Note: the PDK is modified. The flow below ran on IHP SG13G2 with a modified .lib file, in which the cells' delays, pin capacitances and power were randomly rescaled. The results are therefore not those of the original IHP SG13G2. The other PDK files (.lef, .gds, wire RC) are unchanged.

[src/rtl/inst_loader.sv]
// Boot-time instruction RAM loader: streams bytes into RAM, reads the image back,
// checks it against a trailing 32-bit checksum, and holds the CPU in reset while busy.
//
// state  | meaning
// IDLE   | waiting for start
// LOAD   | writing image bytes into RAM, one byte lane per accepted byte
// CSUM   | collecting the 4-byte little-endian checksum trailer
// VERIFY | reading the image back and accumulating the readback sum
// DONE   | image verified, done held until next start
// ERR    | bad length or checksum mismatch, err held until next start
module inst_loader #(
    parameter int DEPTH = 512
) (
    input  logic        clk,
    input  logic        rst_n,
    input  logic        start,
    input  logic [9:0]  len,
    input  logic [7:0]  byte_in,
    input  logic        byte_valid,
    output logic        byte_ready,
    output logic [3:0]  ram_we,
    output logic [31:0] ram_adr,
    output logic [31:0] ram_din,
    input  logic [31:0] ram_dout,
    output logic        busy,
    output logic        cpu_rst_n,
    output logic        done,
    output logic        err
);

    localparam int AW = $clog2(DEPTH);

    localparam logic [2:0] IDLE   = 3'd0;
    localparam logic [2:0] LOAD   = 3'd1;
    localparam logic [2:0] CSUM   = 3'd2;
    localparam logic [2:0] VERIFY = 3'd3;
    localparam logic [2:0] DONE   = 3'd4;
    localparam logic [2:0] ERR    = 3'd5;

    logic [2:0]    state;
    logic [9:0]    len_q;
    logic [9:0]    w;
    logic [9:0]    v_cnt;
    logic [1:0]    j;
    logic [31:0]   csum;
    logic [31:0]   rsum;
    logic [31:0]   rd_q;
    logic [AW-1:0] adr_q;
    logic [3:0]    we_q;
    logic [31:0]   din_q;
    logic          ready_q;
    logic          busy_q;
    logic          done_q;
    logic          err_q;

    logic        xfer;
    logic        len_bad;
    logic [31:0] sum_next;

    assign xfer     = byte_valid && ready_q;
    assign len_bad  = (len == 10'd0) || ({1'b0, len} > 11'(DEPTH));
    assign sum_next = rsum + rd_q;

    always_ff @(posedge clk or negedge rst_n) begin
        if (!rst_n) begin
            state   <= IDLE;
            len_q   <= '0;
            w       <= '0;
            v_cnt   <= '0;
            j       <= '0;
            csum    <= '0;
            rsum    <= '0;
            rd_q    <= '0;
            adr_q   <= '0;
            we_q    <= '0;
            din_q   <= '0;
            ready_q <= 1'b0;
            busy_q  <= 1'b0;
            done_q  <= 1'b0;
            err_q   <= 1'b0;
        end else begin
            we_q <= 4'b0;
            case (state)
                IDLE, DONE, ERR: begin
                    if (start) begin
                        done_q <= 1'b0;
                        if (len_bad) begin
                            state <= ERR;
                            err_q <= 1'b1;
                        end else begin
                            state   <= LOAD;
                            err_q   <= 1'b0;
                            len_q   <= len;
                            w       <= '0;
                            j       <= '0;
                            v_cnt   <= '0;
                            csum    <= '0;
                            rsum    <= '0;
                            rd_q    <= '0;
                            busy_q  <= 1'b1;
                            ready_q <= 1'b1;
                        end
                    end
                end
                LOAD: begin
                    if (xfer) begin
                        we_q  <= 4'b0001 << j;
                        adr_q <= w[AW-1:0];
                        din_q <= {4{byte_in}};
                        j     <= j + 2'd1;
                        if (j == 2'd3) begin
                            w <= w + 10'd1;
                            if (w == len_q - 10'd1) begin
                                state <= CSUM;
                            end
                        end
                    end
                end
                CSUM: begin
                    if (xfer) begin
                        csum[8*j +: 8] <= byte_in;
                        j              <= j + 2'd1;
                        if (j == 2'd3) begin
                            state   <= VERIFY;
                            ready_q <= 1'b0;
                            adr_q   <= '0;
                            v_cnt   <= '0;
                        end
                    end
                end
                VERIFY: begin
                    // v_cnt = k: sample word k (address driven last cycle), add word k-1.
                    v_cnt <= v_cnt + 10'd1;
                    if (v_cnt < len_q) begin
                        rd_q <= ram_dout;
                    end
                    if ((v_cnt + 10'd1) < len_q) begin
                        adr_q <= AW'(v_cnt + 10'd1);
                    end
                    if (v_cnt != 10'd0) begin
                        rsum <= sum_next;
                    end
                    if (v_cnt == len_q) begin
                        busy_q <= 1'b0;
                        if (sum_next == csum) begin
                            state  <= DONE;
                            done_q <= 1'b1;
                        end else begin
                            state <= ERR;
                            err_q <= 1'b1;
                        end
                    end
                end
                default: state <= IDLE;
            endcase
        end
    end

    assign byte_ready = ready_q;
    assign ram_we     = we_q;
    assign ram_adr    = {{(32-AW){1'b0}}, adr_q};
    assign ram_din    = din_q;
    assign busy       = busy_q;
    assign cpu_rst_n  = ~busy_q;
    assign done       = done_q;
    assign err        = err_q;

endmodule

[config.mk]
export PLATFORM = ihp-sg13g2
export DESIGN_NAME = inst_loader
export DESIGN_NICKNAME = d
export VERILOG_FILES = /design/src/rtl/inst_loader.sv
export SDC_FILE = /design/constraint.sdc
export NUM_CORES = 1
export LEC_CHECK = 0
export BUFFER_PORTS_ARGS = -buffer_cell sg13g2_buf_1
export CORE_UTILIZATION = 55
export DETAILED_ROUTE_END_ITERATION = 8
export GPL_ROUTABILITY_DRIVEN = 0
export LIB_FILES = /design/modified/sg13g2_stdcell_typ_1p20V_25C.lib
export PLACE_DENSITY = 0.76
export SETUP_SLACK_MARGIN = 0.02
export SYNTH_ARGS = -nofsm -noshare
export SYNTH_HDL_FRONTEND = slang
export SYNTH_SLANG_ARGS = --single-unit
[constraint.sdc]
create_clock -name clk -period 4 [get_ports clk]
set_input_delay 0.2 -clock clk [delete_from_list [all_inputs] [get_ports clk]]
set_output_delay 0.2 -clock clk [all_outputs]
set_load 0.05 [all_outputs]
[ihp-sg13g2_excerpts/config.mk]
# From ihp-sg13g2/config.mk (excerpt)
# A value set with ?= is a default, which the design's own settings replace.
export DONT_USE_CELLS += \
sg13g2_lgcp_1 \
sg13g2_sighold \
sg13g2_slgcp_1 \
sg13g2_dfrbp_2
export MIN_ROUTING_LAYER    ?= Metal2
export MAX_ROUTING_LAYER    ?= Metal5
[ihp-sg13g2_excerpts/tech.lef]
# From ihp-sg13g2/lef/sg13g2_tech.lef (excerpt)
LAYER Metal1
  TYPE ROUTING ;
  DIRECTION HORIZONTAL ;
  PITCH 0.42 ;
  WIDTH 0.16 ;
END Metal1
LAYER Metal2
  TYPE ROUTING ;
  DIRECTION VERTICAL ;
  PITCH 0.48 ;
  WIDTH 0.20 ;
END Metal2
LAYER Metal3
  TYPE ROUTING ;
  DIRECTION HORIZONTAL ;
  PITCH 0.42 ;
  WIDTH 0.20 ;
END Metal3
LAYER Metal4
  TYPE ROUTING ;
  DIRECTION VERTICAL ;
  PITCH 0.48 ;
  WIDTH 0.20 ;
END Metal4
LAYER Metal5
  TYPE ROUTING ;
  DIRECTION HORIZONTAL ;
  PITCH 0.42 ;
  WIDTH 0.20 ;
END Metal5
# From ihp-sg13g2/lef/sg13g2_stdcell.lef (excerpt)
SITE CoreSite
  CLASS CORE ;
  SIZE 0.48 BY 3.78 ;
END CoreSite
[ihp-sg13g2_excerpts/setRC.tcl]
# From ihp-sg13g2/setRC.tcl (excerpt)
# kohm/um and pF/um, for estimates until the routed wires are extracted.
set_layer_rc -layer Metal2 -resistance 2.53519E-03 -capacitance 1.69121E-04
set_layer_rc -layer Metal3 -resistance 1.54329E-03 -capacitance 1.82832E-04
set_layer_rc -layer Metal4 -resistance 6.31424E-04 -capacitance 1.66454E-04
set_layer_rc -layer Metal5 -resistance 6.84051E-04 -capacitance 8.57431E-05
set_wire_rc -signal -resistance 2.07259E-03 -capacitance 1.73072E-04
set_wire_rc -clock -resistance 2.48603E-03 -capacitance 1.44812E-04
[ihp-sg13g2_excerpts/modified/cells.lib]
/* modified .lib: these are not the original PDK's values */
/* An excerpt, not the whole library; the values are the modified ones that the flow read. It holds,
   for a selection of cell families, the type with the most total area after synthesis of run 1.
   Some cells of the worst setup path after synthesis of run 1 are included. Some of that path's
   arcs have their delay table, with only the index points near the path's slews and loads. Where
   several tables fit an arc's edges, the slowest sets its delay; tables that set no delay on this
   path are left out. Further tables are examples, with their first few index points only.
   Everything else is left out. */
/* /design/modified/sg13g2_stdcell_typ_1p20V_25C.lib (modified) */
library (sg13g2_stdcell_typ_1p20V_25C) {
  delay_model : table_lookup;
  capacitive_load_unit (1,pf);
  leakage_power_unit : "1pW";
  time_unit : "1ns";
  voltage_unit : "1V";
  nom_voltage : 1.2;
  power_lut_template (POWER_7x7ds1) {
    variable_1 : input_transition_time;
    variable_2 : total_output_net_capacitance;
  }
  lu_table_template (TIMING_DELAY_7x7ds1) {
    variable_1 : input_net_transition;
    variable_2 : total_output_net_capacitance;
  }
  power_lut_template (passive_POWER_7x1ds1) {
    variable_1 : input_transition_time;
  }
  cell (sg13g2_a21oi_1) {
    area : 9.072;
    cell_leakage_power : 136.228;
    pin (Y) {
      direction : "output";
      function : "!((A1*A2)+B1)";
      max_capacitance : 0.3;
    }
    pin (A1) {
      direction : "input";
      capacitance : 0.00295364;
    }
    pin (A2) {
      direction : "input";
      capacitance : 0.0029885;
    }
    pin (B1) {
      direction : "input";
      capacitance : 0.00282072;
    }
  }
  cell (sg13g2_a221oi_1) {
    area : 14.5152;
    pin (Y) {
      direction : "output";
      function : "!((A1*A2)+(B1*B2)+C1)";
      max_capacitance : 0.3;
      timing () {
        related_pin : "B2";
        timing_sense : negative_unate;
        timing_type : combinational;
        when : "(A1 * !A2 * B1 * !C1)";
        cell_rise (TIMING_DELAY_7x7ds1) {
          index_1 ("0.0186, 0.0966");
          index_2 ("0.001, 0.0234");
          values ( \
            "0.123436, 0.352935", \
            "0.156707, 0.388228" \
          );
        }
      }
    }
    pin (A1) {
      direction : "input";
      capacitance : 0.00290722;
    }
    pin (A2) {
      direction : "input";
      capacitance : 0.00294242;
    }
    pin (B1) {
      direction : "input";
      capacitance : 0.00286604;
    }
    pin (B2) {
      direction : "input";
      capacitance : 0.00296018;
    }
    pin (C1) {
      direction : "input";
      capacitance : 0.00279878;
    }
  }
  cell (sg13g2_and2_1) {
    area : 9.072;
    cell_leakage_power : 133.482;
    pin (X) {
      direction : "output";
      function : "(A*B)";
      max_capacitance : 0.3;
    }
    pin (A) {
      direction : "input";
      capacitance : 0.00282224;
    }
    pin (B) {
      direction : "input";
      capacitance : 0.00281509;
    }
  }
  cell (sg13g2_and3_1) {
    area : 12.7008;
    pin (X) {
      direction : "output";
      function : "(A*B*C)";
      max_capacitance : 0.3;
      timing () {
        related_pin : "A";
        timing_sense : positive_unate;
        timing_type : combinational;
        cell_fall (TIMING_DELAY_7x7ds1) {
          index_1 ("0.0186, 0.0966, 0.174");
          index_2 ("0.001, 0.0234, 0.039");
          values ( \
            "0.0693808, 0.134964, 0.175213", \
            "0.109303, 0.176579, 0.216947", \
            "0.134897, 0.204087, 0.244604" \
          );
        }
      }
    }
    pin (A) {
      direction : "input";
      capacitance : 0.00281465;
    }
    pin (B) {
      direction : "input";
      capacitance : 0.002791;
    }
    pin (C) {
      direction : "input";
      capacitance : 0.00279995;
    }
  }
  cell (sg13g2_buf_1) {
    area : 7.2576;
    cell_leakage_power : 108.111;
    pin (X) {
      direction : "output";
      function : "A";
      max_capacitance : 0.3;
    }
    pin (A) {
      direction : "input";
      capacitance : 0.00239919;
    }
  }
  cell (sg13g2_buf_8) {
    area : 23.5872;
    pin (X) {
      direction : "output";
      function : "A";
      max_capacitance : 2.4;
      timing () {
        related_pin : "A";
        timing_sense : positive_unate;
        timing_type : combinational;
        cell_rise (TIMING_DELAY_7x7ds1) {
          index_1 ("0.0186, 0.0966");
          index_2 ("0.001, 0.1872");
          values ( \
            "0.0737489, 0.169899", \
            "0.123656, 0.221357" \
          );
        }
      }
    }
    pin (A) {
      direction : "input";
      capacitance : 0.00907973;
    }
  }
  cell (sg13g2_dfrbpq_1) {
    area : 48.9888;
    cell_leakage_power : 581.988;
    pin (Q) {
      direction : "output";
      function : "IQ";
      max_capacitance : 0.3;
      timing () {
        related_pin : "CLK";
        timing_sense : non_unate;
        timing_type : rising_edge;
        cell_rise (TIMING_DELAY_7x7ds1) {
          index_1 ("0.0186, 0.0966");
          index_2 ("0.001, 0.0234");
          values ( \
            "0.259478, 0.367783", \
            "0.321846, 0.431105" \
          );
        }
      }
    }
    pin (CLK) {
      direction : "input";
      capacitance : 0.00282507;
      internal_power () {
        rise_power (passive_POWER_7x1ds1) {
          index_1 ("0.0186, 0.0966, 0.174");
          values ( \
            "0.00905838, 0.00874161, 0.00876326" \
          );
        }
      }
    }
    pin (D) {
      direction : "input";
      capacitance : 0.00144801;
    }
    pin (RESET_B) {
      direction : "input";
      capacitance : 0.00518839;
    }
    ff (IQ,IQN) {
      clear : "RESET_B'";
      clocked_on : "CLK";
      next_state : "D";
    }
  }
  cell (sg13g2_inv_1) {
    area : 5.4432;
    cell_leakage_power : 69.9336;
    pin (Y) {
      direction : "output";
      function : "!(A)";
      max_capacitance : 0.3;
      timing () {
        related_pin : "A";
        timing_sense : negative_unate;
        timing_type : combinational;
        cell_rise (TIMING_DELAY_7x7ds1) {
          index_1 ("0.0186, 0.0966");
          index_2 ("0.001, 0.0234");
          values ( \
            "0.0246776, 0.101876", \
            "0.0478001, 0.152855" \
          );
        }
      }
    }
    pin (A) {
      direction : "input";
      capacitance : 0.00275275;
    }
  }
  cell (sg13g2_mux2_1) {
    area : 18.144;
    cell_leakage_power : 137.95;
    pin (X) {
      direction : "output";
      function : "(!S*A0)+(S*A1)";
      max_capacitance : 0.3;
      timing () {
        related_pin : "A0";
        timing_sense : positive_unate;
        timing_type : combinational;
        cell_rise (TIMING_DELAY_7x7ds1) {
          index_1 ("0.0186, 0.0966");
          index_2 ("0.001, 0.0234, 0.039");
          values ( \
            "0.074652, 0.141382, 0.183326", \
            "0.108209, 0.175254, 0.217289" \
          );
        }
      }
    }
    pin (A0) {
      direction : "input";
      capacitance : 0.00291958;
    }
    pin (A1) {
      direction : "input";
      capacitance : 0.00302884;
    }
    pin (S) {
      direction : "input";
      capacitance : 0.00530283;
    }
  }
  cell (sg13g2_nand2_1) {
    area : 7.2576;
    cell_leakage_power : 85.3079;
    pin (Y) {
      direction : "output";
      function : "!(A*B)";
      max_capacitance : 0.3;
      timing () {
        related_pin : "A";
        timing_sense : negative_unate;
        timing_type : combinational;
        cell_rise (TIMING_DELAY_7x7ds1) {
          index_1 ("0.0186, 0.0966");
          index_2 ("0.001, 0.0234, 0.039");
          values ( \
            "0.0254442, 0.0972835, 0.145708", \
            "0.0489503, 0.145055, 0.195206" \
          );
        }
      }
    }
    pin (A) {
      direction : "input";
      capacitance : 0.00297251;
    }
    pin (B) {
      direction : "input";
      capacitance : 0.00306746;
    }
  }
  cell (sg13g2_nor2_1) {
    area : 7.2576;
    cell_leakage_power : 51.4126;
    pin (Y) {
      direction : "output";
      function : "!(A+B)";
      max_capacitance : 0.3;
    }
    pin (A) {
      direction : "input";
      capacitance : 0.00291905;
    }
    pin (B) {
      direction : "input";
      capacitance : 0.0028023;
    }
  }
  cell (sg13g2_nor3_1) {
    area : 9.072;
    pin (Y) {
      direction : "output";
      function : "!(A+B+C)";
      max_capacitance : 0.3;
      timing () {
        related_pin : "B";
        timing_sense : negative_unate;
        timing_type : combinational;
        cell_fall (TIMING_DELAY_7x7ds1) {
          index_1 ("0.174, 0.3294");
          index_2 ("0.001, 0.0234");
          values ( \
            "0.08138, 0.180924", \
            "0.105421, 0.241519" \
          );
        }
      }
    }
    pin (A) {
      direction : "input";
      capacitance : 0.00289054;
    }
    pin (B) {
      direction : "input";
      capacitance : 0.00290137;
    }
    pin (C) {
      direction : "input";
      capacitance : 0.00278281;
    }
  }
  cell (sg13g2_o21ai_1) {
    area : 9.072;
    cell_leakage_power : 148.169;
    pin (Y) {
      direction : "output";
      function : "!((A1+A2)*B1)";
      max_capacitance : 0.3;
      timing () {
        related_pin : "A2";
        timing_sense : negative_unate;
        timing_type : combinational;
        cell_fall (TIMING_DELAY_7x7ds1) {
          index_1 ("0.174, 0.3294");
          index_2 ("0.001, 0.0234");
          values ( \
            "0.0888201, 0.233229", \
            "0.106556, 0.288167" \
          );
        }
      }
      internal_power () {
        related_pin : "B1";
        rise_power (POWER_7x7ds1) {
          index_1 ("0.0186, 0.0966");
          index_2 ("0.001, 0.0234");
          values ( \
            "0.00184697, 0.00240706", \
            "0.00167971, 0.00214965" \
          );
        }
      }
    }
    pin (A1) {
      direction : "input";
      capacitance : 0.00306811;
    }
    pin (A2) {
      direction : "input";
      capacitance : 0.00303995;
    }
    pin (B1) {
      direction : "input";
      capacitance : 0.00292076;
    }
  }
  cell (sg13g2_or3_1) {
    area : 12.7008;
    cell_leakage_power : 106.073;
    pin (X) {
      direction : "output";
      function : "(A+B+C)";
      max_capacitance : 0.3;
    }
    pin (A) {
      direction : "input";
      capacitance : 0.00311308;
    }
    pin (B) {
      direction : "input";
      capacitance : 0.00303316;
    }
    pin (C) {
      direction : "input";
      capacitance : 0.0028837;
    }
  }
  cell (sg13g2_or4_1) {
    area : 14.5152;
    pin (X) {
      direction : "output";
      function : "(A+B+C+D)";
      max_capacitance : 0.3;
      timing () {
        related_pin : "D";
        timing_sense : positive_unate;
        timing_type : combinational;
        cell_fall (TIMING_DELAY_7x7ds1) {
          index_1 ("0.0186, 0.0966");
          index_2 ("0.001, 0.0234, 0.039");
          values ( \
            "0.184339, 0.297945, 0.352829", \
            "0.218215, 0.332284, 0.38667" \
          );
        }
      }
    }
    pin (A) {
      direction : "input";
      capacitance : 0.00310542;
    }
    pin (B) {
      direction : "input";
      capacitance : 0.00299658;
    }
    pin (C) {
      direction : "input";
      capacitance : 0.00295727;
    }
    pin (D) {
      direction : "input";
      capacitance : 0.00285875;
    }
  }
  cell (sg13g2_tielo) {
    area : 7.2576;
    cell_leakage_power : 34.1303;
    pin (L_LO) {
      direction : "output";
      function : "0";
    }
  }
  cell (sg13g2_xnor2_1) {
    area : 14.5152;
    cell_leakage_power : 142.18;
    pin (Y) {
      direction : "output";
      function : "!(A^B)";
      max_capacitance : 0.3;
      timing () {
        related_pin : "B";
        timing_sense : positive_unate;
        timing_type : combinational;
        when : "A";
        cell_fall (TIMING_DELAY_7x7ds1) {
          index_1 ("0.0186, 0.0966, 0.174");
          index_2 ("0.001, 0.0234");
          values ( \
            "0.0920831, 0.208883", \
            "0.133066, 0.252955", \
            "0.159677, 0.281047" \
          );
        }
      }
      internal_power () {
        related_pin : "B";
        rise_power (POWER_7x7ds1) {
          index_1 ("0.0186, 0.0966, 0.174");
          index_2 ("0.001, 0.0234");
          values ( \
            "0.00763647, 0.00760474", \
            "0.00731277, 0.00746412", \
            "0.00731813, 0.0074775" \
          );
        }
      }
    }
    pin (A) {
      direction : "input";
      capacitance : 0.00624019;
    }
    pin (B) {
      direction : "input";
      capacitance : 0.00564802;
    }
  }
}
The following results are with the modified .lib, not the original.
Yosys cells after proc, flatten, opt, wreduce, memory -nomap -nowiden
Index checks and enable logic that the tools add are counted.
- logic and storage cells: 133
- output and inout port bits: 73
- bits in registers: 180
- input port bits: 54
- equal/unequal tests: 23
- magnitude comparators: 3
- multiplexer cells: 54
- shift operators: 3
- bitwise operators: 2
- reduce and logical (&&, ||, !) cells: 27
- add/sub/neg operators: 6
- operator list (operator ; number):
    32-bit one-hot mux with 2 select lines ; 3
    32-bit two-way mux ; 5
    10-bit two-way mux ; 6
    9-bit two-way mux ; 4
    5-bit negator with 34-bit output ; 1
    8-bit by 34-bit variable shift with 32-bit output (first input constant) ; 1
    8-bit by 34-bit variable part select with 32-bit output ; 1
    32-bit adder ; 1
    32-bit bitwise mux ; 1
    32-bit == test ; 1
    10-bit one-hot mux with 3 select lines ; 1
    4-bit AND reduction ; 7
    9-bit one-hot mux with 3 select lines ; 1
    2-bit inequality test (second input constant) ; 13
    3-bit two-way mux ; 8
    10-bit by 1-bit adder with 10-bit output (second input constant) ; 2
    10-bit == test ; 2
    10-bit < comparator ; 2
    10-bit one-hot mux with 2 select lines ; 1
    5-bit AND reduction ; 4
    1-bit two-way mux ; 13
    3-bit one-hot mux with 4 select lines ; 1
    10-bit greater-than comparator (second input constant) ; 1
    10-bit zero test ; 1
    24 further kinds ; 37

Depth between registers and ports, before layout
Gate-level depths: netlist of run 1.
- depth after elaboration: 6
- depth in mapped cells: 18
- gate-level depth less buffers: 12

Worst setup path before layout of run 1
No wires, ideal clock.
- path type: flip-flop to flip-flop
- start: register rd_q[1]
- end: register state[0]
- data arrival time: 2.676 ns
- slack: 1.127 ns
- stages on the path, launching flop included: 13
- clock period less this slack: 2.873 ns
- data required time: 3.803 ns
- cells stage by stage: dfrbpq_1 > buf_8 > a22oi_1 > or4_2 > a221oi_1 > o21ai_1 > a221oi_1 > nor3_1 > or4_1 > xnor2_1 > or4_1 > or4_1 > and3_1
- longest elaborated chain between the ends: 5
- ends and longest elaborated chain (item ; RTL line ; source):
    start, declared ; 47 ; logic [31:0] rd_q;
    start signal, assigned ; 135 ; rd_q <= ram_dout;
    32-bit adder ; 62 ; assign sum_next = rsum + rd_q;
    32-bit == test ; 145 ; if (sum_next == csum) begin
    1-bit two-way mux ; 145 ;
    3-bit two-way mux ; 143 ; if (v_cnt == len_q) begin
    3-bit one-hot mux with 4 select lines ; 83 ; case (state)
    end signal, assigned ; 88 ; state <= ERR;
    end signal, assigned ; 146 ; state <= DONE;
    end signal, assigned ; 149 ; state <= ERR;
    end, declared ; 40 ; logic [2:0] state;
No other way between the ends. The select of a mux whose other input is x is not followed.
A chain may end at the register's enable or synchronous reset.

Final worst setup path of run 1
- start: register rsum[11]
- end: register done_q (netlist: done)
- longest elaborated chain between the ends: 4
- ends and longest elaborated chain (item ; RTL line ; source):
    start, declared ; 46 ; logic [31:0] rsum;
    start signal, assigned ; 141 ; rsum <= sum_next;
    32-bit adder ; 62 ;
    32-bit == test ; 145 ;
    2-bit inequality test (no source line) ; n/a ;
    4-bit AND reduction (no source line) ; n/a ;
    end signal, assigned ; 79 ; done_q <= 1'b0;
    end signal, assigned ; 86 ; done_q <= 1'b0;
    end signal, assigned ; 147 ; done_q <= 1'b1;
    end, declared ; 53 ; logic done_q;
No other way between the ends.

Cells and area after synthesis of run 1, for the excerpt's cell types
- instances and area (library cell ; number ; area of all instances (um2)):
    dfrbpq_1 ; 156 ; 7642.3
    o21ai_1 ; 188 ; 1705.5
    xnor2_1 ; 81 ; 1175.7
    buf_1 ; 137 ; 994.3
    mux2_1 ; 53 ; 961.6
    nand2_1 ; 124 ; 899.9
    nor2_1 ; 104 ; 754.8
    a21oi_1 ; 72 ; 653.2
    and2_1 ; 60 ; 544.3
    inv_1 ; 75 ; 408.2
    nor3_1 ; 39 ; 353.8
    a221oi_1 ; 19 ; 275.8
    and3_1 ; 20 ; 254.0
    or3_1 ; 19 ; 241.3
    buf_8 ; 7 ; 165.1
    or4_1 ; 6 ; 87.1
    tielo ; 1 ; 7.3
    other types (16) ; 293 ; 3194.1
    total ; 1454 ; 20318.4

Slew, load and delay along the worst setup path after synthesis of run 1
No wires, ideal clock.
- path type: flip-flop to flip-flop
- launch clock arrival: 0.0000 ns
- arc by arc (library cell ; arc ; edge in and out ; slew at the input (ns) ; fanout ; load (pF) ; cell delay (ns)):
    dfrbpq_1 ; CLK->Q ; rise->rise ; 0.0000 ; 1 ; 0.0092 ; 0.2843
    buf_8 ; A->X ; rise->rise ; 0.0809 ; 5 ; 0.0216 ; 0.1244
    a22oi_1 ; A2->Y ; rise->fall ; 0.0359 ; 4 ; 0.0119 ; 0.1174
    or4_2 ; A->X ; fall->fall ; 0.1270 ; 4 ; 0.0118 ; 0.3806
    a221oi_1 ; B2->Y ; fall->rise ; 0.0879 ; 3 ; 0.0088 ; 0.2331
    o21ai_1 ; A2->Y ; rise->fall ; 0.2065 ; 3 ; 0.0081 ; 0.1411
    a221oi_1 ; A1->Y ; fall->rise ; 0.0938 ; 4 ; 0.0121 ; 0.2696
    nor3_1 ; B->Y ; rise->fall ; 0.2524 ; 1 ; 0.0027 ; 0.1026
    or4_1 ; D->X ; fall->fall ; 0.0706 ; 3 ; 0.0113 ; 0.2595
    xnor2_1 ; B->Y ; fall->fall ; 0.0900 ; 1 ; 0.0031 ; 0.1408
    or4_1 ; A->X ; fall->fall ; 0.0602 ; 2 ; 0.0057 ; 0.2861
    or4_1 ; C->X ; fall->fall ; 0.0663 ; 1 ; 0.0028 ; 0.2476
    and3_1 ; A->X ; fall->fall ; 0.0547 ; 1 ; 0.0015 ; 0.0892
- data arrival time: 2.6762 ns
- data required time: 3.8034 ns
- slack: 1.1272 ns

The following results are with the modified .lib, not the original.
==> summary.txt, run 1 <==
Hold path
  • Worst hold stages: 3
  • Kind of path behind the tightest hold check: input pin to register
  • Source of the worst hold timing path: byte_in[2]
  • Worst hold path endpoint: csum[26]

Global routing
  • Maximum number of pins on one net before global-route repair: 17
  • Number of global-route vias before repair: 10250
  • Global-route wire length before repair: 67.98 mm
  • Initial antenna violation count: 0
  • Total GRT Usage: 11.06%
  • Global route total overflow: 0

STA
  • Tightest Pin Transition: 0.5698 ns
  • Final Slew Violations: 0
  • Final worst clock skew: 0.02849 ns
  • Worst slew margin relative to its limit: 77.28%
  • Period utilization: 90.45%
  • Setup-failing EPs final: 0
  • Max-fanout violation count: 1
  • RSZ-0062 raised after global routing: no
  • Max frequency: 0.2764 GHz
  • Post-Route Setup TNS: 0 ns
  • Minimum period implied by the final worst setup slack: 3.618 ns
  • Final Hold Violating Endpoints: 0

Clocking
  • Cells resized by post-CTS repair: 0
  • Clock insertion delay at the later pin of the skew report: 0.54 ns
  • Clock-pin slew on the worst setup and hold paths: 0.04 ns
  • TritonCTS clock tree: done
  • Number of hold-repair buffers added at the cts stage: 48
  • Number of sinks driven by the clock tree: 156
  • Max clock buf depth: 3
  • Level count of the clock H-tree: 5
  • Root buf cell: sg13g2_buf_8
  • # Post-CTS Setup Buffers: 0
  • Inserted Clock Buffers: 49

Synthesis
  • Cell area after synthesis: 0.02032 sq mm
  • Post-synthesis instance total: 1454
  • Number of register bits inferred by synthesis: 156
  • Average instance area after synthesis: 13.97 sq um
  • Cell type with the highest aggregate area in the netlist: sg13g2_dfrbpq_1
  • Most common cell in the netlist: sg13g2_o21ai_1
  • Area contributors post-synth: sg13g2_dfrbpq_1 (38%), sg13g2_o21ai_1 (8.4%), sg13g2_xnor2_1 (5.8%), sg13g2_buf_1 (4.9%), sg13g2_mux2_1 (4.7%)
  • Synth top cells by count: sg13g2_o21ai_1 (188), sg13g2_dfrbpq_1 (156), sg13g2_buf_1 (137)
  • Post-synth cell types: 33
  • Seq/Total Area, Yosys: 37.61%
  • Share of the synthesized area in the top cell type: 37.61%
  • Number of warnings reported in the yosys synthesis log: 1
  • Leading register cell type out of synthesis: sg13g2_dfrbpq_1

Power and ir drop
  • Power Dens Cells: 326.5 mW/mm^2
  • Highest ir drop seen on vdd: 15.43 mV
  • Tot Pwr: 7.463 mW
  • Leakage power of the design: 696.6 nW

Route
  • 1st-iter DRT viols: 827
  • Metal4 wire length: 2.154 mm
  • Routed length per placed instance: 26.67 um
  • Total length of routed Metal3 wires: 19.05 mm
  • Total number of vias: 10500
  • Total wire length after detailed routing: 42.94 mm
  • Detailed-route vias per instance: 6.519
  • DRC viols: 0
  • Wire length on Metal2: 21.72 mm
  • Detail Route Antenna Nets: 0
  • Router iterations before antenna repair: 5

Placed design
  • Cell count after placement: 1509
  • Area after DPL: 0.02053 sq mm
  • Detail Placement HPWL: 33.13 mm
  • Count of buffers inserted at the top-level ports: 103

Critical path
  • Flop-to-flop setup slack: 0.38 ns
  • Crit start category: register
  • CP Max Fanout: 8
  • Setup Crit Path Kind: register to register
  • Worst path arrival time: 3.91 ns
  • Required time of the worst setup path: 4.30 ns
  • Critical Path Sink Type: register
  • Cell depth of the worst flop-to-flop path: 12
  • Endpoint of the lowest-slack register-to-register path: done
  • Launching instance or port of the critical path: rsum[11]
  • Source of the worst register-to-register timing path: rsum[11]

Outcome
  • Violations in the final reports: fanout limit
  • Status: complete, but fails checks

Die
  • Starting utilization of the core area: 56.14%
  • Width of the die: 227.2 um
  • Total number of placement rows: 50
  • Height of the die: 227.2 um
  • Number of well taps: 0
  • Die area: 0.05162 sq mm
  • Number of I/O pins: 127
  • Placeable core region: 0.03620 sq mm

Final layout
  • Post-layout utilization of the core: 63.14%
  • Diode insertion count for antenna repair: 0
  • Nets: 1662
  • Area Overhead vs Synth: 12.47%
  • Area used by sequential logic in the layout: 0.007642 sq mm
  • Area of the multi-input gates: 0.01080 sq mm
  • Share of layout cells above drive strength 1: 3.727%
  • Fin cells: 1610
  • Total non-filler cell area in the finished layout: 0.02285 sq mm
  • Fill cells: 1859

Flow run
  • Max-cap violation count: 0
[layout by cell type (no fill, tap or decap), drive strengths merged, types with 41 or more instances in the layout]
master	n
inv	75
buf	261
nor3	41
nand3	44
mux2	53
dfrbpq	156
dlygate4sd3	48
xnor2	81
a21oi	74
o21ai	188
nand2	124
and2	60
nor2	104
a21o	45
[worst max-delay path: stages, from the launching register on]
cell and delay, ns:
sg13g2_dfrbpq_1 0.47, sg13g2_xor2_1 0.36, sg13g2_nand2_1 0.21, sg13g2_o21ai_1 0.36, sg13g2_a221oi_1 0.28, sg13g2_a21oi_1 0.26, sg13g2_nor2_1 0.13, sg13g2_xnor2_1 0.20
sg13g2_xnor2_1 0.18, sg13g2_nor4_1 0.19, sg13g2_nand4_1 0.32, sg13g2_or3_1 0.30, sg13g2_o21ai_1 0.12
[sequential cells by signal (all words and copies together) (netlist names)]
signal,cells
byte_ready,1
ram_we,4
done,1
state,3
rsum,32
rd_q,32
v_cnt,10
ram_din,8
err,1
busy,1
adr_q,9
csum,32
len_q,10
j,2
w,10
[per-stage QoR]
stage	hold WS, ns	setup WS (ns)
final	0.03360	0.3820
after global routing	0.001820	0.1260
after CTS	0.0008535	0.4623
after detailed placement	0.4444	0.5050
after global placement	0.4429	0.5594
after floorplan	0.3320	1.127
[worst max-delay path by stage]
| stage | endpoint | slack [ns] | cells after the start |
|---|---|---|---|
| 2_1_floorplan | state[0] | 1.13 | 12 |
| 3_3_place_gp | err | 0.56 | 11 |
| 3_5_place_dp | err | 0.51 | 11 |
| 4_1_cts | done | 0.46 | 11 |
| 5_1_grt | done | 0.13 | 11 |
| 6_report | done | 0.38 | 12 |
[per-layer routing]
layer	GRT usage (%)	part of all wire [%]
Metal2	27.76	51
Metal5	0	0.023
Metal3	17.42	44
Metal4	0.1187	5.0
[report_power, final]
part / internal [mW] / switching [mW]
clock: 1.12 / 0.566
sequential: 2.31 / 0.420
combinational: 1.13 / 1.92
[area by class of cell]
type,instances,area share [%]
clock buffers,53,6.740
inverters,75,1.786
multi-input cells,1047,47.25
flip-flops and latches,156,33.44
tie cells,23,0.7304
repair buffers,256,10.05
[cell families (layout without fill, tap and decap cells)]
family / count (synthesis) / after routing / share of synthesized area, %
simple gates: 528 / 528 / 22.99
flops: 156 / 156 / 37.61
buf+inv: 250 / 384 / 9.207
xor+xnor: 112 / 112 / 8.001
compound gates: 354 / 354 / 17.42
other cells: 1 / 23 / 0.03572
mux: 53 / 53 / 4.733
No activity file was read; power rests on OpenSTA's default activity.
==> run 2, diff against run 1 <==
- CORE_ASPECT_RATIO: not set -> 1.75
- RECOVER_POWER: not set -> 100
The following results are with the modified .lib, not the original.
==> run 2 against run 1 <==
  * The flow still finishes with violations (fanout limit)
  * Cell area up 0.12%
  * Maximum frequency is 0.36% lower
  * Sequential cell count unchanged
  * Die area increased by 1.0%
  * First-iteration DRC count increased by 4.8%
  * Register-to-register slack hardly changed
  * Utilization rose by 0.13 points
  * Highest routed layer unchanged
  * Largest power group unchanged
==> summary.txt, run 2 (same netlist as run 1, synthesis figures left out) <==
Clocking
  • Number of sinks driven by the clock tree: 156
  • Root buf cell: sg13g2_buf_8
  • Inserted Clock Buffers: 49
  • # Post-CTS Setup Buffers: 0
  • Level count of the clock H-tree: 5
  • TritonCTS clock tree: done
  • Clock-pin slew on the worst setup and hold paths: 0.04 ns
  • Clock insertion delay at the later pin of the skew report: 0.54 ns
  • Max clock buf depth: 3

Die
  • Height of the die: 289.3 um
  • Total number of placement rows: 66
  • Width of the die: 180.3 um
  • Die area: 0.05215 sq mm
  • Placeable core region: 0.03616 sq mm
  • Number of well taps: 0
  • Number of I/O pins: 127
  • Starting utilization of the core area: 56.19%

Route
  • Detailed-route vias per instance: 6.880
  • Wire length on Metal2: 25.52 mm
  • Total wire length after detailed routing: 46.27 mm
  • Router iterations before antenna repair: 5
  • Total number of vias: 11110
  • Highest metal layer used by the detailed router: Metal5
  • Total length of routed Metal3 wires: 15.43 mm
  • Detail Route Antenna Nets: 0
  • 1st-iter DRT viols: 867
  • Metal4 wire length: 5.242 mm
  • DRC viols: 0
  • Routed length per placed instance: 28.65 um

Critical path
  • Critical Path Sink Type: register
  • Setup Crit Path Kind: register to register
  • Endpoint of the lowest-slack register-to-register path: err
  • Required time of the worst setup path: 4.34 ns
  • Crit start category: register
  • Cell depth of the worst flop-to-flop path: 12
  • Launching instance or port of the critical path: rsum[11]
  • CP Max Fanout: 8
  • Source of the worst register-to-register timing path: rsum[11]
  • Flop-to-flop setup slack: 0.37 ns
  • Worst path arrival time: 3.97 ns

STA
  • RSZ-0062 raised after global routing: no
  • Worst slew margin relative to its limit: 65.46%
  • Post-route worst setup slack: 0.3690 ns
  • Max-fanout violation count: 1
  • Final worst clock skew: 0.01407 ns
  • Setup-failing EPs final: 0
  • Post-Route Setup TNS: 0 ns
  • Final Hold Violating Endpoints: 0
  • Max frequency: 0.2754 GHz
  • Period utilization: 90.77%
  • Tightest Pin Transition: 0.8661 ns
  • Minimum period implied by the final worst setup slack: 3.631 ns
  • Final Slew Violations: 0

Power and ir drop
  • Proportion of power drawn by combinational gates: 41.5%
  • Share of power burned in registers: 36.4%
  • Internal portion of total power: 4.561 mW
  • Power Dens Cells: 328.6 mW/mm^2
  • Highest ir drop seen on vdd: 5.496 mV
  • Leakage power of the design: 693.1 nW
  • Tot Pwr: 7.520 mW
  • Switching share of power: 39.34%
  • Switching power: 2.958 mW
  • Clock network power share: 22.1%

Outcome
  • Violations in the final reports: fanout limit
  • Status: complete, but fails checks

Global routing
  • Maximum number of pins on one net before global-route repair: 17
  • Initial antenna violation count: 0
  • Total GRT Usage: 11.79%
  • Global route total overflow: 0
  • Number of global-route vias before repair: 10090
  • Global-route wire length before repair: 70.88 mm

Hold path
  • Worst hold stages: 3
  • Kind of path behind the tightest hold check: input pin to register
  • Worst hold path endpoint: csum[10]
  • Source of the worst hold timing path: byte_in[2]

Flow run
  • Max-cap violation count: 0

Final layout
  • Nets: 1667
  • Post-layout utilization of the core: 63.27%
  • Commonest non-fill, non-tap cell in the layout: sg13g2_buf_1
  • Leading registers by flop count: csum: 32 flops, rd_q: 32 flops, rsum: 32 flops
  • Area Overhead vs Synth: 12.61%
  • Share of layout cells above drive strength 1: 3.529%
  • Diode insertion count for antenna repair: 0
  • Commonest cells after routing, fill and taps aside: sg13g2_buf_1 (213), sg13g2_o21ai_1 (188), sg13g2_dfrbpq_1 (156)

Placed design
  • Detail Placement HPWL: 36.30 mm
  • Pre-CTS worst setup slack: 0.4522 ns
  • Count of buffers inserted at the top-level ports: 103
==> run 2: metal layers <==
layer	track usage, %	up-vias
Metal4	1.550	9
Metal1	-	5311
Metal2	34.89	5107
Metal3	13.48	684
Metal5	0	-
==> run 2: timing repair <==
| item | in CTS | in global routing |
|---|---|---|
| hold buffers | 47 | 1 |
| gates resized for setup | 0 | 0 |
| endpoints found under the setup margin | 0 | 0 |
| hold endpoints to repair | 52 | 1 |
==> run 2: metrics by stage <==
step                hold slack, ns  cell area, sq um  instances
floorplan                   0.3320             20480       1476
global placement            0.4361             20560       1514
detailed placement          0.4417             20560       1514
CTS                        0.01169             22870       1614
global route               0.04083             22880       1615
finish                     0.04186             22880       1615
==> run 2: how the worst max path moves through the flow <==
| stage | end | slack (ns) | depth (start not counted) |
|---|---|---|---|
| finish | err | 0.37 | 12 |
| global route | done | 0.14 | 12 |
| CTS | err | 0.44 | 11 |
| detailed placement | done | 0.45 | 11 |
| global placement | state[0] | 0.58 | 11 |
| floorplan | state[0] | 1.13 | 12 |
==> run 2: power groups by stage <==
| stage | Combinational (mW) | Sequential, mW | Clock (mW) |
|---|---|---|---|
| after floorplan | 2.48 | 2.57 | 0 |
| after global placement | 2.99 | 2.74 | 0 |
| after detailed placement | 3.03 | 2.75 | 0 |
| after CTS | 3.09 | 2.73 | 1.68 |
| after global routing | 3.40 | 2.80 | 1.75 |
| final | 3.12 | 2.74 | 1.67 |
==> run 2: cell type report <==
cell class                      instances  area [sq um]
Clock buffer                           53          1540
Multi-Input combinational cell       1047         10790
Timing Repair Buffer                  261          2330
Fill cell                            1866         13280
Tie cell                               23         166.9
Inverter                               75         408.2
Sequential cell                       156          7642
==> run 2: worst max-delay path, cell delays in order, from the launching register on <==
cell	delay [ns]
sg13g2_dfrbpq_1	0.47
sg13g2_xor2_1	0.34
sg13g2_nand2_1	0.25
sg13g2_o21ai_1	0.37
sg13g2_a221oi_1	0.25
sg13g2_a21oi_1	0.29
sg13g2_a21oi_1	0.10
sg13g2_nor4_1	0.18
sg13g2_nand4_1	0.27
sg13g2_nor4_1	0.26
sg13g2_nand4_1	0.25
sg13g2_or3_1	0.27
sg13g2_a21o_1	0.14
==> run 3, diff against run 2 <==
- CTS_BUF_LIST: not set -> sg13g2_buf_4 sg13g2_buf_8
- TNS_END_PERCENT: not set -> 10
The following results are with the modified .lib, not the original.
==> run 3 against run 2 <==
  * Sequential cell count stayed put
  * Clock power decreased by 20%
  * Routed wire length fell by 1.9%
  * Register-to-register slack about the same
  * The run still ends with fanout limit unresolved
  * Via count shrank 3.0%
  * Clock-buffer cell count shrank 4
  * Cell count down 2.4%
  * Worst hold slack improved by 0.018 ns
  * Non-clock buffer count fell by 38
  * Critical path depth unchanged
==> summary.txt, run 3 (same netlist as run 1, synthesis figures left out) <==
Outcome
  • Status: complete, but fails checks
  • Violations in the final reports: fanout limit

Critical path
  • Cells along the critical path: xor2_1 > nand2_1 > o21ai_1 > a221oi_1 > a21oi_1 > a21oi_1 > nor4_1 > nand4_1 > nor4_1 > nand4_1 > or3_1 > a21o_1
  • CP Max Fanout: 8
  • Critical Path Sink Type: register
  • CP peak stage delay: 0.46 ns
  • Standard cell with the maximum stage delay on the critical path: sg13g2_dfrbpq_1
  • Setup Crit Path Kind: register to register
  • Largest delay contributor family on the critical path: simple AND/OR/NAND/NOR gates
  • Buf+Inv Stages, Crit Path: 0
  • Crit start category: register
  • Required time of the worst setup path: 4.24 ns
  • Worst path arrival time: 3.88 ns

Global routing
  • Initial antenna violation count: 0
  • Number of global-route vias before repair: 9894
  • Maximum number of pins on one net before global-route repair: 17
  • Global-route wire length before repair: 69.68 mm
  • Global route total overflow: 0
  • Total GRT Usage: 11.60%

Die
  • Height of the die: 289.3 um
  • Number of I/O pins: 127
  • Total number of placement rows: 66
  • Die area: 0.05215 sq mm
  • Number of well taps: 0
  • Placeable core region: 0.03616 sq mm
  • Starting utilization of the core area: 56.19%
  • Width of the die: 180.3 um

Placed design
  • Count of buffers inserted at the top-level ports: 103
  • Area after DPL: 0.02056 sq mm
  • Cell count after placement: 1514
  • Detail Placement HPWL: 36.30 mm

Power and ir drop
  • Share of power burned in registers: 38.3%
  • Switching share of power: 40.48%
  • Proportion of power drawn by combinational gates: 43.2%
  • Clock network power share: 18.6%
  • Power Dens Cells: 326.4 mW/mm^2
  • Tot Pwr: 7.147 mW
  • Switching power: 2.894 mW
  • Leakage power of the design: 700.6 nW
  • Internal portion of total power: 4.253 mW
  • Highest ir drop seen on vdd: 5.705 mV

STA
  • Setup-failing EPs final: 0
  • Final worst clock skew: 0.01046 ns
  • Period utilization: 90.95%
  • Post-Route Setup TNS: 0 ns
  • Max frequency: 0.2749 GHz
  • Tightest Pin Transition: 0.8901 ns
  • Final Slew Violations: 0
  • RSZ-0062 raised after global routing: no
  • Max-fanout violation count: 1
  • Final Hold Violating Endpoints: 0
  • Worst slew margin relative to its limit: 64.50%
  • Minimum period implied by the final worst setup slack: 3.638 ns

Clocking
  • Max clock buf depth: 3
  • Level count of the clock H-tree: 5
  • Root buf cell: sg13g2_buf_8
  • Number of sinks driven by the clock tree: 156
  • Inserted Clock Buffers: 49
  • Clock insertion delay at the later pin of the skew report: 0.44 ns
  • Clock-pin slew on the worst setup and hold paths: 0.04 ns
  • TritonCTS clock tree: done
  • Cells resized by post-CTS repair: 0

Route
  • DRC viols: 0
  • Detailed-route vias per instance: 6.832
  • 1st-iter DRT viols: 1004
  • Total wire length after detailed routing: 45.41 mm
  • Total number of vias: 10770
  • Detail Route Antenna Nets: 0
  • Routed length per placed instance: 28.79 um
  • Router iterations before antenna repair: 5

Final layout
  • Fin cells: 1577
  • Share of layout cells above drive strength 1: 3.361%
  • Area Overhead vs Synth: 7.769%
  • Total non-filler cell area in the finished layout: 0.02190 sq mm
  • Fill cells: 1964
  • Area of the multi-input gates: 0.01079 sq mm
  • Diode insertion count for antenna repair: 0
  • Nets: 1629
  • Area used by sequential logic in the layout: 0.007642 sq mm
  • Commonest cells after routing, fill and taps aside: sg13g2_buf_1 (213), sg13g2_o21ai_1 (188), sg13g2_dfrbpq_1 (156)
  • Leading registers by flop count: csum: 32 flops, rd_q: 32 flops, rsum: 32 flops
  • Post-layout utilization of the core: 60.55%
  • Commonest non-fill, non-tap cell in the layout: sg13g2_buf_1

Flow run
  • Max-cap violation count: 0

Hold path
  • Kind of path behind the tightest hold check: input pin to register
run 3: changes by cell type in the layout (fill, tap and decap cells not counted):
cell / before / now
sg13g2_buf_16: 16 / 0
sg13g2_dlygate4sd3_1: 48 / 10
sg13g2_buf_8: 33 / 49
sg13g2_buf_2: 4 / 0
sg13g2_inv_1: 75 / 79
run 3: through the flow:
stage	hold slack [ns]	setup WS, ns
2_1_floorplan	0.3320	1.127
3_3_place_gp	0.4361	0.5798
3_5_place_dp	0.4417	0.4522
4_1_cts	0.01456	0.4508
5_1_grt	0.009310	0.1363
6_report	0.05952	0.3618
run 3: what timing repair did:
| action | in CTS | in global routing |
|---|---|---|
| setup buffers | 0 | 0 |
| hold buffers | 10 | 0 |
| endpoints found under the hold margin | 10 | 0 |
run 3: power by group through the flow:
stage / Sequential, mW / Combinational, mW / Clock (mW)
after floorplan: 2.57 / 2.48 / 0
after global placement: 2.74 / 2.99 / 0
after detailed placement: 2.75 / 3.03 / 0
after CTS: 2.73 / 3.06 / 1.33
after global routing: 2.80 / 3.38 / 1.41
final: 2.73 / 3.09 / 1.33
run 3: layout make-up:
class                   instances  area share [%]
clock buffers                  49           5.278
repair buffers                223           7.805
flip-flops and latches        156           34.90
clock inverters                 4         0.09943
tie cells                      23          0.7623
multi-input cells            1047           49.29
inverters                      75           1.864
run 3: final timing paths:
check	startpoint	slack [ns]	cells past startpoint	end
min reg2reg	adr_q[4]	0.46	1	adr_q[4]
min in group asynchronous	rst_n	0.61	2	adr_q[3]
min	ram_dout[14]	0.06	3	rd_q[14]
max in group asynchronous	rst_n	2.42	5	rd_q[15]
max	rsum[11]	0.36	12	err
max reg2reg	rsum[11]	0.36	12	err
run 3: worst min-delay path: stages:
cell and delay, ns:
sg13g2_buf_1 0.07, sg13g2_and2_1 0.08, sg13g2_mux2_1 0.10
run 3: per-layer routing:
| metal | part of all wire, % | wire, um | global-route usage [%] | vias up |
|---|---|---|---|---|
| Metal5 | 0.11 | 49 | 0 | - |
| Metal4 | 11 | 5151 | 1.499 | 4 |
| Metal3 | 34 | 15380 | 13.39 | 605 |
| Metal2 | 55 | 24820 | 34.20 | 4934 |
| Metal1 | - | - | - | 5231 |
